--- src/rtl/uart_pkg.sv ---
// Shared types and default sizing for the UART transmit feeder and its FIFO.
package uart_pkg;

  localparam int DATA_W       = 8;
  localparam int DEF_DEPTH    = 16;
  localparam int DEF_BUSY_TMO = 8;

  typedef enum logic [1:0] {
    IDLE,
    LAUNCH,
    WAIT_BUSY,
    WAIT_DONE
  } state_e;

endpackage

--- src/rtl/fifo_sync.sv ---
// Single-clock FIFO with registered count/full/empty. The head entry is visible
// on dout without a read cycle, so a pop can load it in the same edge.
module fifo_sync #(
  parameter int DATA_W = uart_pkg::DATA_W,
  parameter int DEPTH  = uart_pkg::DEF_DEPTH,
  parameter int ADDR_W = $clog2(DEPTH)
) (
  input  logic              clk,
  input  logic              reset,
  input  logic              push,
  input  logic              pop,
  input  logic [DATA_W-1:0] din,
  output logic [DATA_W-1:0] dout,
  output logic              full,
  output logic              empty,
  output logic [ADDR_W:0]   count
);

  logic [DATA_W-1:0] mem_q [DEPTH];
  logic [ADDR_W-1:0] wr_ptr_q, wr_ptr_d;
  logic [ADDR_W-1:0] rd_ptr_q, rd_ptr_d;
  logic [ADDR_W:0]   count_q, count_d;
  logic              full_q, full_d;
  logic              empty_q, empty_d;
  logic              wr_en;
  logic              rd_en;

  // A push into a full FIFO still lands when the head leaves in the same cycle.
  assign rd_en = pop && !empty_q;
  assign wr_en = push && (!full_q || rd_en);

  always_comb begin
    wr_ptr_d = wr_ptr_q + ADDR_W'(wr_en);
    rd_ptr_d = rd_ptr_q + ADDR_W'(rd_en);
    count_d  = count_q + (ADDR_W+1)'(wr_en) - (ADDR_W+1)'(rd_en);
    full_d   = (count_d == (ADDR_W+1)'(DEPTH));
    empty_d  = (count_d == '0);
  end

  always_ff @(posedge clk) begin
    if (!reset) begin
      wr_ptr_q <= '0;
      rd_ptr_q <= '0;
      count_q  <= '0;
      full_q   <= 1'b0;
      empty_q  <= 1'b1;
    end else begin
      wr_ptr_q <= wr_ptr_d;
      rd_ptr_q <= rd_ptr_d;
      count_q  <= count_d;
      full_q   <= full_d;
      empty_q  <= empty_d;
    end
  end

  always_ff @(posedge clk) begin
    if (wr_en) mem_q[wr_ptr_q] <= din;
  end

  assign dout  = mem_q[rd_ptr_q];
  assign full  = full_q;
  assign empty = empty_q;
  assign count = count_q;

endmodule

--- src/rtl/uart_tx_feeder.sv ---
// Buffered UART transmit front end: queues bytes from system logic and launches
// them one at a time to the transceiver, pacing on tx_busy.
module uart_tx_feeder #(
  parameter int DATA_W   = uart_pkg::DATA_W,
  parameter int DEPTH    = uart_pkg::DEF_DEPTH,
  parameter int ADDR_W   = $clog2(DEPTH),
  parameter int BUSY_TMO = uart_pkg::DEF_BUSY_TMO
) (
  input  logic              clk,
  input  logic              reset,
  input  logic              push,
  input  logic [DATA_W-1:0] push_data,
  output logic              full,
  output logic              empty,
  output logic [ADDR_W:0]   count,
  output logic              overflow,
  output logic              tmo_err,
  output logic              tx_start,
  output logic [DATA_W-1:0] tx_data,
  input  logic              tx_busy
);
  import uart_pkg::*;

  localparam int TMO_W = $clog2(BUSY_TMO) + 1;

  state_e            state_q, state_d;
  logic [DATA_W-1:0] tx_data_q, tx_data_d;
  logic              tx_start_q, tx_start_d;
  logic              overflow_q, overflow_d;
  logic              tmo_err_q, tmo_err_d;
  logic [TMO_W-1:0]  tmo_cnt_q, tmo_cnt_d;
  logic [DATA_W-1:0] fifo_dout;
  logic              pop;

  fifo_sync #(
    .DATA_W (DATA_W),
    .DEPTH  (DEPTH),
    .ADDR_W (ADDR_W)
  ) u_fifo (
    .clk   (clk),
    .reset (reset),
    .push  (push),
    .pop   (pop),
    .din   (push_data),
    .dout  (fifo_dout),
    .full  (full),
    .empty (empty),
    .count (count)
  );

  // A new byte leaves only when nothing is outstanding and the line is free.
  assign pop = (state_q == IDLE) && !empty && !tx_busy;

  always_comb begin
    state_d    = state_q;
    tx_data_d  = tx_data_q;
    tx_start_d = 1'b0;
    tmo_err_d  = 1'b0;
    tmo_cnt_d  = tmo_cnt_q;
    overflow_d = push && full && !pop;
    case (state_q)
      IDLE: begin
        if (pop) begin
          tx_data_d  = fifo_dout;
          tx_start_d = 1'b1;
          state_d    = LAUNCH;
        end
      end
      LAUNCH: begin
        tmo_cnt_d = '0;
        state_d   = tx_busy ? WAIT_DONE : WAIT_BUSY;
      end
      WAIT_BUSY: begin
        if (tx_busy) begin
          state_d = WAIT_DONE;
        end else if (tmo_cnt_q == TMO_W'(BUSY_TMO - 1)) begin
          tmo_err_d = 1'b1;
          state_d   = IDLE;
        end else begin
          tmo_cnt_d = tmo_cnt_q + TMO_W'(1);
        end
      end
      WAIT_DONE: begin
        if (!tx_busy) state_d = IDLE;
      end
      default: state_d = IDLE;
    endcase
  end

  always_ff @(posedge clk) begin
    if (!reset) begin
      state_q    <= IDLE;
      tx_data_q  <= '0;
      tx_start_q <= 1'b0;
      overflow_q <= 1'b0;
      tmo_err_q  <= 1'b0;
      tmo_cnt_q  <= '0;
    end else begin
      state_q    <= state_d;
      tx_data_q  <= tx_data_d;
      tx_start_q <= tx_start_d;
      overflow_q <= overflow_d;
      tmo_err_q  <= tmo_err_d;
      tmo_cnt_q  <= tmo_cnt_d;
    end
  end

  assign tx_start = tx_start_q;
  assign tx_data  = tx_data_q;
  assign overflow = overflow_q;
  assign tmo_err  = tmo_err_q;

endmodule

--- config.mk ---
export PLATFORM = asap7
export DESIGN_NAME = uart_tx_feeder
export DESIGN_NICKNAME = d
export VERILOG_FILES = /design/src/rtl/uart_pkg.sv /design/src/rtl/fifo_sync.sv /design/src/rtl/uart_tx_feeder.sv
export SDC_FILE = /design/constraint.sdc
export NUM_CORES = 1
export LEC_CHECK = 0
export BUFFER_PORTS_ARGS = -buffer_cell BUFx4_ASAP7_75t_R
export CAP_MARGIN = 30
export CORE_UTILIZATION = 40
export CORNER = TC
export CTS_CLUSTER_SIZE = 24
export DETAILED_ROUTE_END_ITERATION = 8
export GPL_TIMING_DRIVEN = 0
export PLACE_DENSITY = 0.66
export SLEW_MARGIN = 20
export SYNTH_ARGS = -nofsm -noshare
export SYNTH_HDL_FRONTEND = slang
export SYNTH_SLANG_ARGS = --single-unit
export TNS_END_PERCENT = 20
--- constraint.sdc ---
# times in ps, capacitances in fF
create_clock -name clk -period 530 [get_ports clk]
set_input_delay 26.5 -clock clk [delete_from_list [all_inputs] [get_ports clk]]
set_output_delay 26.5 -clock clk [all_outputs]
set_load 10 [all_outputs]
; ---- Word-level counts from Yosys, hierarchy flattened
; Memories as Yosys holds them, arrays and structs flattened. A register that Yosys moved wholly into a read port is not among the register bits.
; Cells that the tools add are included.
[word_totals]
regBits = 24
latch_bits = 0
mem_count = 1
word_cells = 61
input_bits = 12
output_inout_bits = 18
romBits = 0
ram_bits = 128
[mem_list]
columns = memory, depth, word_bits, read_ports, rd_clocked_by_memory_dff, wr, line_no
row1 = u_fifo.mem_q, 16, 8, 1, 1, 1, fifo_sync.sv:19  ; logic [DATA_W-1:0] mem_q [DEPTH];
[classes]
eq_ne = 10
n_mul = 0
magnitude_cmp = 0
reduce_logical = 20
n_shift = 0
bitwise_logic = 2
n_mux = 13
div_mod_pow = 0
n_addsub = 5
[ops]
columns = op, n
row1 = 4-bit by 1-bit adder with 4-bit output, 2
row2 = 2-bit two-way mux, 4
row3 = 4-bit two-way mux, 2
row4 = 2-bit inequality test (second input constant), 4
row5 = 2-bit case mux with 4 select lines, 1
row6 = 4-bit case mux with 2 select lines, 1
row7 = 1-bit logical AND, 6
row8 = 3-bit AND reduction, 2
row9 = 5-bit by 1-bit adder with 5-bit output, 1
row10 = 5-bit equality test (second input constant), 1
row11 = 1-bit logical NOT, 5
row12 = 5-bit logical NOT, 1
row13 = 1-bit two-way mux, 5
row14 = 5-bit by 1-bit subtractor with 5-bit output, 1
row15 = 4-bit by 1-bit adder with 4-bit output (second input constant), 1
row16 = 2-bit equality test (second input constant), 2
row17 = 4-bit by 3-bit equality test with 1-bit output (second input constant), 1
row18 = 2-bit AND reduction, 2
row19 = 3-bit inequality test (second input constant), 1
row20 = 3-bit OR reduction, 1
row21 = 2-bit by 1-bit equality test with 1-bit output (second input constant), 1
row22 = 2-bit logical NOT, 1
row23 = 1-bit NOT, 2
row24 = 2-bit nonzero test, 1
row25 = 1-bit logical OR, 1

; ---- Logic depth before layout (Yosys ltp)
; Gate-level depths: netlist of the first run.
[logic_depth]
word_depth = 9
ltp_mapped = 11
mapped_depth_nobuf = 11

; ---- Modules after synthesis
; From an unflattened synthesis of the first run, not the netlist that was laid out.
[unflattened]
hier_cells = 892
area_unflattened_um2 = 111.187
[by_module_without_submodules]
columns = module, area_per_inst_um2, seq_area_each_um2, cells_each, instances
row1 = fifo_sync, 100.631, 41.699, 808, 1
row2 = uart_tx_feeder, 10.556, 4.957, 84, 1

; ---- Least setup slack after synthesis of the first run
; OpenSTA, ideal clock, no wires.
[synth_path]
path_kind = reg-to-reg
from = register state_q[1]
to = register u_fifo.full_q, in the netlist u_fifo.full
stages_incl_launch_ff = 12
arrival_ps = 371.3
setup_time_ps = 20.3
path_slack_ps = 138.4
path_buffers = 0
required_time_ps = 509.7
period_less_slack_ps = 391.6
path_cell_list = DFFHQNx1 -> AND2x2 -> AND3x1 -> XNOR2x2 -> AND2x2 -> FAx1 -> NAND2x1 -> OA21x2 -> XNOR2x2 -> NAND2x1 -> INVx1 -> AND3x1
[synth_between]
elab_chain_cells = 9
[synth_lines]
columns = element, line_no
row1 = "start, declared", uart_tx_feeder.sv:26  ; state_e state_q, state_d;
row2 = "start signal, assigned", uart_tx_feeder.sv:99  ; state_q <= state_d;
row3 = 2-bit logical NOT *, uart_tx_feeder.sv:52  ; assign pop = (state_q == IDLE) && !empty && !tx_busy;
row4 = 1-bit logical AND * (2 in series), uart_tx_feeder.sv:52
row5 = 1-bit logical AND *, fifo_sync.sv:29  ; assign rd_en = pop && !empty_q;
row6 = 1-bit logical OR, fifo_sync.sv:30  ; assign wr_en = push && (!full_q || rd_en);
row7 = 1-bit logical AND, fifo_sync.sv:30
row8 = 5-bit by 1-bit adder with 5-bit output, fifo_sync.sv:35  ; count_d = count_q + (ADDR_W+1)'(wr_en) - (ADDR_W+1)'(rd_en);
row9 = 5-bit by 1-bit subtractor with 5-bit output *, fifo_sync.sv:35
row10 = 5-bit equality test *, fifo_sync.sv:36  ; full_d = (count_d == (ADDR_W+1)'(DEPTH));
row11 = "end signal, assigned", fifo_sync.sv:51  ; full_q <= full_d;
row12 = "end, declared", fifo_sync.sv:23  ; logic full_q, full_d;
; Mark *: on every way between the ends. The rest lies on a longest branch, timed or not.
; A chain may end at the register's enable or synchronous reset.

; ---- Worst setup path in the final report of the first run
; Ends and elaborated chain as after synthesis.

==> run summary, run 1 <==
The post-cts resize count is 0. The floorplan die height is roughly 19 µm. The number of cells after detailed placement came out at 979. The count of state elements after synthesis came out at 160. The number of buffers inserted by port buffering is 28. Setup repair after global routing left no endpoint under its margin. The clock tree synthesis step divided the H-tree into 4 levels.

In this run the static leakage power is about 120 nW. The area added between synthesis and finish came out at 12.9%. The repair_antennas step left the layout with diodes totalling 0. The number of instances in the synthesized netlist came out at just over 800. The number of detailed-routing iterations run before antenna repair is 4. The number of buffers on the longest clock path is 2.

Of the cells placed in the final design, the portion with a size suffix greater than 1 is a little over two fifths. The critical path goes through AND2x2, AND3x1, XNOR2x2, AND2x2, FAx1, NAND2x1, OA21x2, XNOR2x2, NAND2x1, INVx1, AND3x1. At the end of routability-driven placement, the weighted congestion stood at between 0.5 and 0.6. The area of the mapped netlist came out at roughly 110 µm². Setup violations remaining at the end of the flow were counted as 0. The run finished with clean final reports. The number of sinks driven by the clock tree is 160. The number of filler instances in the final layout is 1343.

The vias per cell came out at roughly 7.3. The fraction of post-synthesis cell area in the top cell type by area is between 40% and 50%. The total power density per cell area came out at 10600 nW/µm². The detailed-route DRC error count came out at 0. In this run, CTS created clock tree buffers numbering 17. The routed layout has between 7000 and 8000 vias. The top-level I/O count came out at 30. The Yosys warning count came out at 1.

For this run, the top clock speed supported by timing is between 2000 and 2500 MHz. The slew at the pin closest to its max-slew limit is roughly 82 ps. The sequential share of the synthesized area is a little over two fifths. The floorplan has slightly above 60 rows. STA classifies the critical path startpoint as a flop. The required time of the critical path is 603 ps. The worst-case headroom to the max-slew limit came out at about three quarters. The largest stage delay on the critical path is between 70 and 80 ps. The largest individual stage delay along the critical path comes from the cell DFFHQNx1_ASAP7_75t_R. The width of the chip came out at 18.7 µm. The most common flop cell mapped by yosys is DFFHQNx1_ASAP7_75t_R. For this configuration, the core starts out at a cell density of 40.6%. Yosys attributes the largest share of cell area to DFFHQNx1_ASAP7_75t_R, OA21x2_ASAP7_75t_R, NAND2x1_ASAP7_75t_R.

The total half-perimeter wirelength after legalization and detailed placement came out at about 1700 µm. Entering global routing, the biggest net connects 17 pins. The worst endpoint data arrival time is 499 ps. The detailed-route wire length per cell came out at between 2 and 2.5 µm. TritonCTS built the clock tree. The total global routing track utilization came out at just under 9%. The shortest period the worst path allows came out at about 430 ps. The number of hold-slack violations in the final timing report is 0.

Of the available clock period, the critical path in the final layout requires 80.3%. The via count of the first global-routing pass was about 6600. The clock slew at the register clock pins of the worst setup and hold paths is between 15 and 20 ps. The total area inside the core boundary comes to around 270 µm². The peak supply drop came out at approximately 3.4 mV.

By startpoint and endpoint, the worst setup path is classified as reg2reg. The remaining antenna violation count is 0. The number of maximum-capacitance violations came out at 0. The routed wire length on M4 is 169 µm. After synthesis, the mean cell area works out to ~0.13 µm². The overall overflow remaining after global route came out at 0. The number of buffers inserted by post-CTS setup repair is 0. The count of pins over their slew limit is 0.

The share of flip-flops with an asynchronous set or reset after synthesis is 0%. The final setup skew came out at around 11 ps. The critical path endpoint category is a flop. The final standard cell count with taps included and fillers excluded came out at ~1000. The buffer cell driving the clock tree root is BUFx4_ASAP7_75t_R. The post-synthesis cell type with the largest combined area is DFFHQNx1_ASAP7_75t_R. The count of distinct cell types in the synthesized netlist came out at 34. In the final routing, the length of wire on M2 measures approximately 1100 µm.

The final cell utilization of the core is a little under half. The die footprint came out at roughly 350 µm². The detailed router's first-iteration violation count is 94. The summed negative setup slack over all endpoints came out at 0 ps. The wire length on M3 is between 1000 and 1500 µm.

The overall power of the completed layout came out at roughly 1.3 mW. The final net count is between 900 and 1000. Synthesis produced a netlist with a net count of between 800 and 900.

The tightest min-delay check is of the in2reg type. The clock insertion delay at the later pin of the skew report is approximately 89 ps. After detailed routing, the total wire length is 2520 µm. On the final layout, the worst hold slack is around 6.0 ps.

The first-pass GRT wire length came out at between 3000 and 4000 µm. The maximum fanout encountered on the critical timing path came out at 6.
[per-layer routing]
layer / GRT usage [%] / part of all wire [%] / vias up
M1: - / - / 2935
M2: 21.3 / 42 / 4290
M3: 18.0 / 50 / 320
M4: 1.86 / 6.7 / 49
M5: 1.70 / 1.6 / 0
M6: 0 / 0 / 0
M7: 0 / 0 / -
[state kept, by name, summed over array words and instances (netlist names)]
| name | count |
|---|---|
| tx_start | 1 |
| u_fifo.mem_q | 128 |
| tmo_err | 1 |
| u_fifo.full | 1 |
| u_fifo.empty | 1 |
| tx_data | 8 |
| u_fifo.rd_ptr_q | 4 |
| u_fifo.wr_ptr_q | 4 |
| overflow | 1 |
| u_fifo.count | 5 |
| tmo_cnt_q | 4 |
| state_q | 2 |
[synthesized netlist by cell type, types with 2 or more instances]
master and count:
DFFHQNx1_ASAP7_75t_R 160, NAND2x1_ASAP7_75t_R 139, OA21x2_ASAP7_75t_R 131, AND2x2_ASAP7_75t_R 81
AO21x1_ASAP7_75t_R 71, INVx1_ASAP7_75t_R 44, BUFx2_ASAP7_75t_R 32, AOI22x1_ASAP7_75t_R 22
OR4x1_ASAP7_75t_R 20, AND3x1_ASAP7_75t_R 18, BUFx3_ASAP7_75t_R 16, AO32x1_ASAP7_75t_R 12
OR3x1_ASAP7_75t_R 11, BUFx6f_ASAP7_75t_R 10, XNOR2x2_ASAP7_75t_R 10, BUFx12f_ASAP7_75t_R 9
OAI21x1_ASAP7_75t_R 7, NOR2x1_ASAP7_75t_R 6, OA211x2_ASAP7_75t_R 5, OR2x2_ASAP7_75t_R 5
AND4x1_ASAP7_75t_R 4, AO31x2_ASAP7_75t_R 2, AOI21x1_ASAP7_75t_R 2, INVx4_ASAP7_75t_R 2
[cell type report]
class | count | area, µm² | area share [%]
buffer | 67 | 7.55 | 6.02
multi-input combinational | 555 | 54.8 | 43.7
sequential | 160 | 46.7 | 37.2
clock inverter | 7 | 0.700 | 0.557
inverter | 47 | 2.16 | 1.72
clock buffer | 25 | 5.07 | 4.04
timing repair buffer | 58 | 5.04 | 4.02
tap | 122 | 3.56 | 2.83
[timing repair]
item                                   in CTS  in global routing
hold buffers                               21                  9
setup endpoints to repair                   0                  0
endpoints found under the hold margin      61                  9
[per-stage QoR]
step	setup WS, ps	cell area, µm²
6_report	104	126
5_1_grt	92.8	126
4_1_cts	107	125
3_5_place_dp	109	118
3_3_place_gp	109	118
2_1_floorplan	138	111
[worst paths after layout]
path | start | endpoint | slack [ps] | cells past startpoint
max | state_q[1] | u_fifo.full | 104 | 11
min | tx_busy | state_q[0] | 6 | 4
max reg2reg | state_q[1] | u_fifo.full | 104 | 11
min reg2reg | tmo_cnt_q[3] | tmo_cnt_q[3] | 62 | 2
[critical path, delay by kind of cell (launching register included)]
family                     cells  cell delay, ps
and+or+nand+nor                6             168
DFF                            1              79
xor gates and xnor gates       2              75
adders and majority gates      1              42
AOI/OAI and AO/OA              1              30
buffers and inverters          1              14
[report_power, final]
part | switching [mW] | internal, mW | leakage, nW
clock network | 0.146 | 0.205 | 8.42
registers | 0.0500 | 0.473 | 35.9
logic | 0.220 | 0.237 | 78.4
[logic make-up (layout without fill, tap and decap cells)]
family,Yosys count,after routing,share of synthesized area (%)
xor gates and xnor gates,11,11,1.59
DFF,160,160,42.0
adders and majority gates,1,1,0.184
AOI/OAI and AO/OA,256,256,24.4
and+or+nand+nor,287,287,23.2
buffers and inverters,114,204,8.73
[layout by cell type (no fill, tap or decap), drive strengths merged]
cell,count
OA21,131
AND3,18
INV,54
XNOR2,10
OR3,11
FA,1
AOI221,1
NOR2,6
OR4,20
OAI21,7
XOR2,1
NAND2,140
AO32,12
OA31,1
AND4,4
AO211,1
AO33,1
AND2,81
AOI22,22
OR2,5
AO21,71
AO31,2
AND5,2
BUF,150
AOI21,2
OA211,5
DFFHQN,160
(Power assumes the default switching activity.)
==> run 2: changes to the inputs <==
--- a/config.mk
+++ b/config.mk
@@ -12,7 +12,7 @@
 export CTS_CLUSTER_SIZE = 24
 export DETAILED_ROUTE_END_ITERATION = 8
 export GPL_TIMING_DRIVEN = 0
-export PLACE_DENSITY = 0.66
+export PLACE_DENSITY = 0.68
 export SLEW_MARGIN = 20
 export SYNTH_ARGS = -nofsm -noshare
 export SYNTH_HDL_FRONTEND = slang
==> constraint.sdc (replaced) <==
# times in ps, capacitances in fF
create_clock -name clk -period 390 [get_ports clk]
set_input_delay 19.5 -clock clk [delete_from_list [all_inputs] [get_ports clk]]
set_output_delay 19.5 -clock clk [all_outputs]
set_load 10 [all_outputs]
==> run summary, run 2 (synthesis results as in run 1) <==
Run status: finished clean (unchanged). The overall power of the completed layout is 1.82 mW (was 1.33 mW). The post-route M2 wirelength is 1020 µm (was 1060 µm). The number of flip-flops in the largest register came to 128 (unchanged).

The number of buffer and inverter stages on the critical path was 1 (unchanged). The worst-case headroom to the max-slew limit is 75.5% (was 74.3%). The number of cells on the worst hold path came out at 4 (unchanged).

The worst hold-check slack was 9.76 ps (was 5.96 ps). The largest stage delay on the critical path is 67 ps (was 79 ps). The detailed-route wire length per cell is 2.36 µm (was 2.42 µm). The vias per cell is 7.31 (was 7.29).

The final net count came out at 917 (was 919). The buffer cell driving the clock tree root was BUFx4_ASAP7_75t_R (unchanged). Cell-by-cell trace of the critical path: AND2x2, AND3x4, XNOR2x2, AND2x2, FAx1, BUFx3, XNOR2x2, OR2x2, AOI21x1, AND3x1 (was AND2x2, AND3x1, XNOR2x2, AND2x2, FAx1, NAND2x1, OA21x2, XNOR2x2, NAND2x1, INVx1, AND3x1). The core footprint is 274 µm² (unchanged).

The reg-to-reg setup timing slack is 10 ps (was 104 ps). The largest net degree at the start of global routing was 17 (unchanged). The detailed router's first-iteration violation count was 134 (was 94). The number of buffers created by CTS is 17 (unchanged).

The die footprint is 349 µm² (unchanged). The clock slew at the register clock pins of the worst setup and hold paths came to 18 ps (was 17 ps). The maximum frequency from static timing analysis is 2630 MHz (was 2350 MHz). The shortest period the worst path allows came out at 380 ps (was 426 ps). The nature of the critical path startpoint was a flop (unchanged). The slowest library cell on the worst path was DFFHQNx1_ASAP7_75t_R (unchanged). The wire length on M3 is 1230 µm (was 1250 µm). The routed wire length on M4 is 161 µm (was 169 µm). The H-tree depth reported by CTS was 4 (unchanged). The startpoint of the worst hold path is push_data[0] (was tx_busy).

The overall overflow remaining after global route was 0 (unchanged). The total global routing track utilization came out at 8.67% (was 8.81%). The number of filler instances in the final layout is 1372 (was 1343). The fraction of final layout cells sized beyond drive strength 1 came out at 43.6% (was 43.5%).

Most used cells in the layout excluding fill and tap cells: DFFHQNx1_ASAP7_75t_R, NAND2x1_ASAP7_75t_R, OA21x2_ASAP7_75t_R (unchanged). The worst endpoint data arrival time came out at 455 ps (was 499 ps). The number of sinks driven by the clock tree came to 160 (unchanged). The antenna cell count is 0 (unchanged). The number of buffers on the longest clock path came out at 2 (unchanged). The area added between synthesis and finish came out at 13.1% (was 12.9%). The leakage power total is 123 nW (about the same). The clock insertion delay at the later pin of the skew report is 85 ps (was 89 ps). The clock tree from TritonCTS is built (unchanged). The top-level I/O count is 30 (unchanged). The required time of the critical path came to 465 ps (was 603 ps). Unrepaired setup endpoints after global routing: no (unchanged). The floorplan die height is 18.7 µm (unchanged). The routed via count is 7588 (was 7594). The slew at the pin closest to its max-slew limit is 78.4 ps (was 82.2 ps). The number of buffers inserted by port buffering came to 28 (unchanged). The number of setup violations in the final report came out at 0 (unchanged). The final setup skew came out at 6.17 ps (was 10.7 ps). The worst hold path class is in2reg (unchanged). The first-pass GRT wire length is 3710 µm (was 3700 µm). The detailed-route DRC error count was 0 (unchanged). The length in cells of the worst reg-to-reg path is 10 (was 11). The sequential cell area is 46.7 µm² (about the same). The destination of the worst register-to-register timing path is u_fifo.full (unchanged). The maximum fanout encountered on the critical timing path was 6 (unchanged). The most common cell after layout, fill and taps aside is DFFHQNx1_ASAP7_75t_R (unchanged). The total power density per cell area is 14400 nW/µm² (was 10600 nW/µm²). The initial cell density of the core came out at 40.6% (unchanged). The remaining antenna violation count is 0 (unchanged). The number of maximum-capacitance violations is 0 (unchanged). The critical path endpoint category is a flop (unchanged). The number of detailed-routing iterations run before antenna repair is 4 (unchanged). The end of the worst hold path was u_fifo.mem_q[8][0] (was state_q[0]). The total length of routed wires is 2450 µm (was 2520 µm).

The multi-input gate area in the final layout came out at 54.9 µm² (was 54.8 µm²). The routability congestion estimate from global placement came to 0.558 (was 0.578). The count of pins over their slew limit is 0 (unchanged). The number of hold-slack violations in the final timing report came to 0 (unchanged). The critical path start-end classification is reg2reg (unchanged). The final period utilization is 97.5% (was 80.3%). The via count of the first global-routing pass was 6845 (was 6573).

The peak supply drop came out at 4.88 mV (was 3.44 mV). The width of the chip came out at 18.7 µm (unchanged). The largest register by flop count is u_fifo.mem_q (unchanged). The total half-perimeter wirelength after legalization and detailed placement came out at 1740 µm (about the same). The startpoint of the worst register-to-register path is state_q[0] (was state_q[1]). The family of cells with the greatest summed delay on the critical path is simple AND/OR/NAND/NOR gates (unchanged). The total number of placement rows came out at 61 (unchanged).
-- run 2: cell types whose count changed in the layout (fill, tap and decap cells not counted), sizes merged --
cell / before / now
BUF: 150 / 145
CKINVDC: 0 / 1
INV: 54 / 55
-- run 2: how the worst max path moves through the flow --
| stage | startpoint | to | slack, ps | depth (start not counted) |
|---|---|---|---|---|
| after CTS | state_q[0] | u_fifo.full | 8 | 10 |
| after detailed placement | state_q[1] | u_fifo.full | -20 | 11 |
| after global placement | state_q[1] | u_fifo.full | -19 | 11 |
| final | state_q[0] | u_fifo.full | 10 | 10 |
| after floorplan | state_q[1] | u_fifo.full | 5 | 11 |
| after global routing | state_q[0] | u_fifo.full | 0.5 | 10 |
-- run 2: layout make-up --
type                       count  area share, %
multi-input combinational    555           43.7
tap                          122           2.83
sequential                   160           37.1
timing repair buffer          56           3.92
inverter                      47           1.72
clock inverter                 9          0.777
clock buffer                  22           3.94
buffer                        67           6.01
-- run 2: where the power goes --
part           switching, mW  internal [mW]
registers             0.0675          0.644
clock network          0.198          0.280
logic                  0.301          0.325
total                  0.566           1.25
-- run 2: routing by layer --
metal / share of wire, % / up-vias / global-route usage [%]
M6: 0 / 0 / 0
M5: 1.8 / 0 / 1.85
M3: 50 / 350 / 17.9
M2: 42 / 4261 / 20.8
M7: 0 / - / 0
M1: - / 2930 / -
M4: 6.6 / 47 / 1.55
-- run 2: what timing repair did --
item                                    in CTS  in global routing
hold buffers                                25                  1
endpoints found under the hold margin       76                  1
endpoints found under the setup margin       3                  1
resized for setup                            2                  0
setup buffers                                2                  0
pin swaps                                    2                  1
-- run 2: metrics by stage --
| step | cells | setup slack (ps) | setup TNS, ps | utilization, % | instance area (µm²) |
|---|---|---|---|---|---|
| finish | 1038 | 9.59 | 0 | 45.9 | 126 |
| global placement | 979 | -19.4 | -35.7 | 42.9 | 118 |
| detailed placement | 979 | -19.8 | -35.2 | 42.9 | 118 |
| CTS | 1037 | 8.13 | 0 | 45.9 | 126 |
| floorplan | 829 | 4.94 | 0 | - | 111 |
| global route | 1038 | 0.535 | 0 | 45.9 | 126 |
-- run 2: worst register-to-register path, stage by stage (launching register included) --
cell and delay, ps:
DFFHQNx1_ASAP7_75t_R 67, AND2x2_ASAP7_75t_R 33, AND3x4_ASAP7_75t_R 35, XNOR2x2_ASAP7_75t_R 40, AND2x2_ASAP7_75t_R 22, FAx1_ASAP7_75t_R 40, BUFx3_ASAP7_75t_R 32, XNOR2x2_ASAP7_75t_R 36
OR2x2_ASAP7_75t_R 25, AOI21x1_ASAP7_75t_R 16, AND3x1_ASAP7_75t_R 27
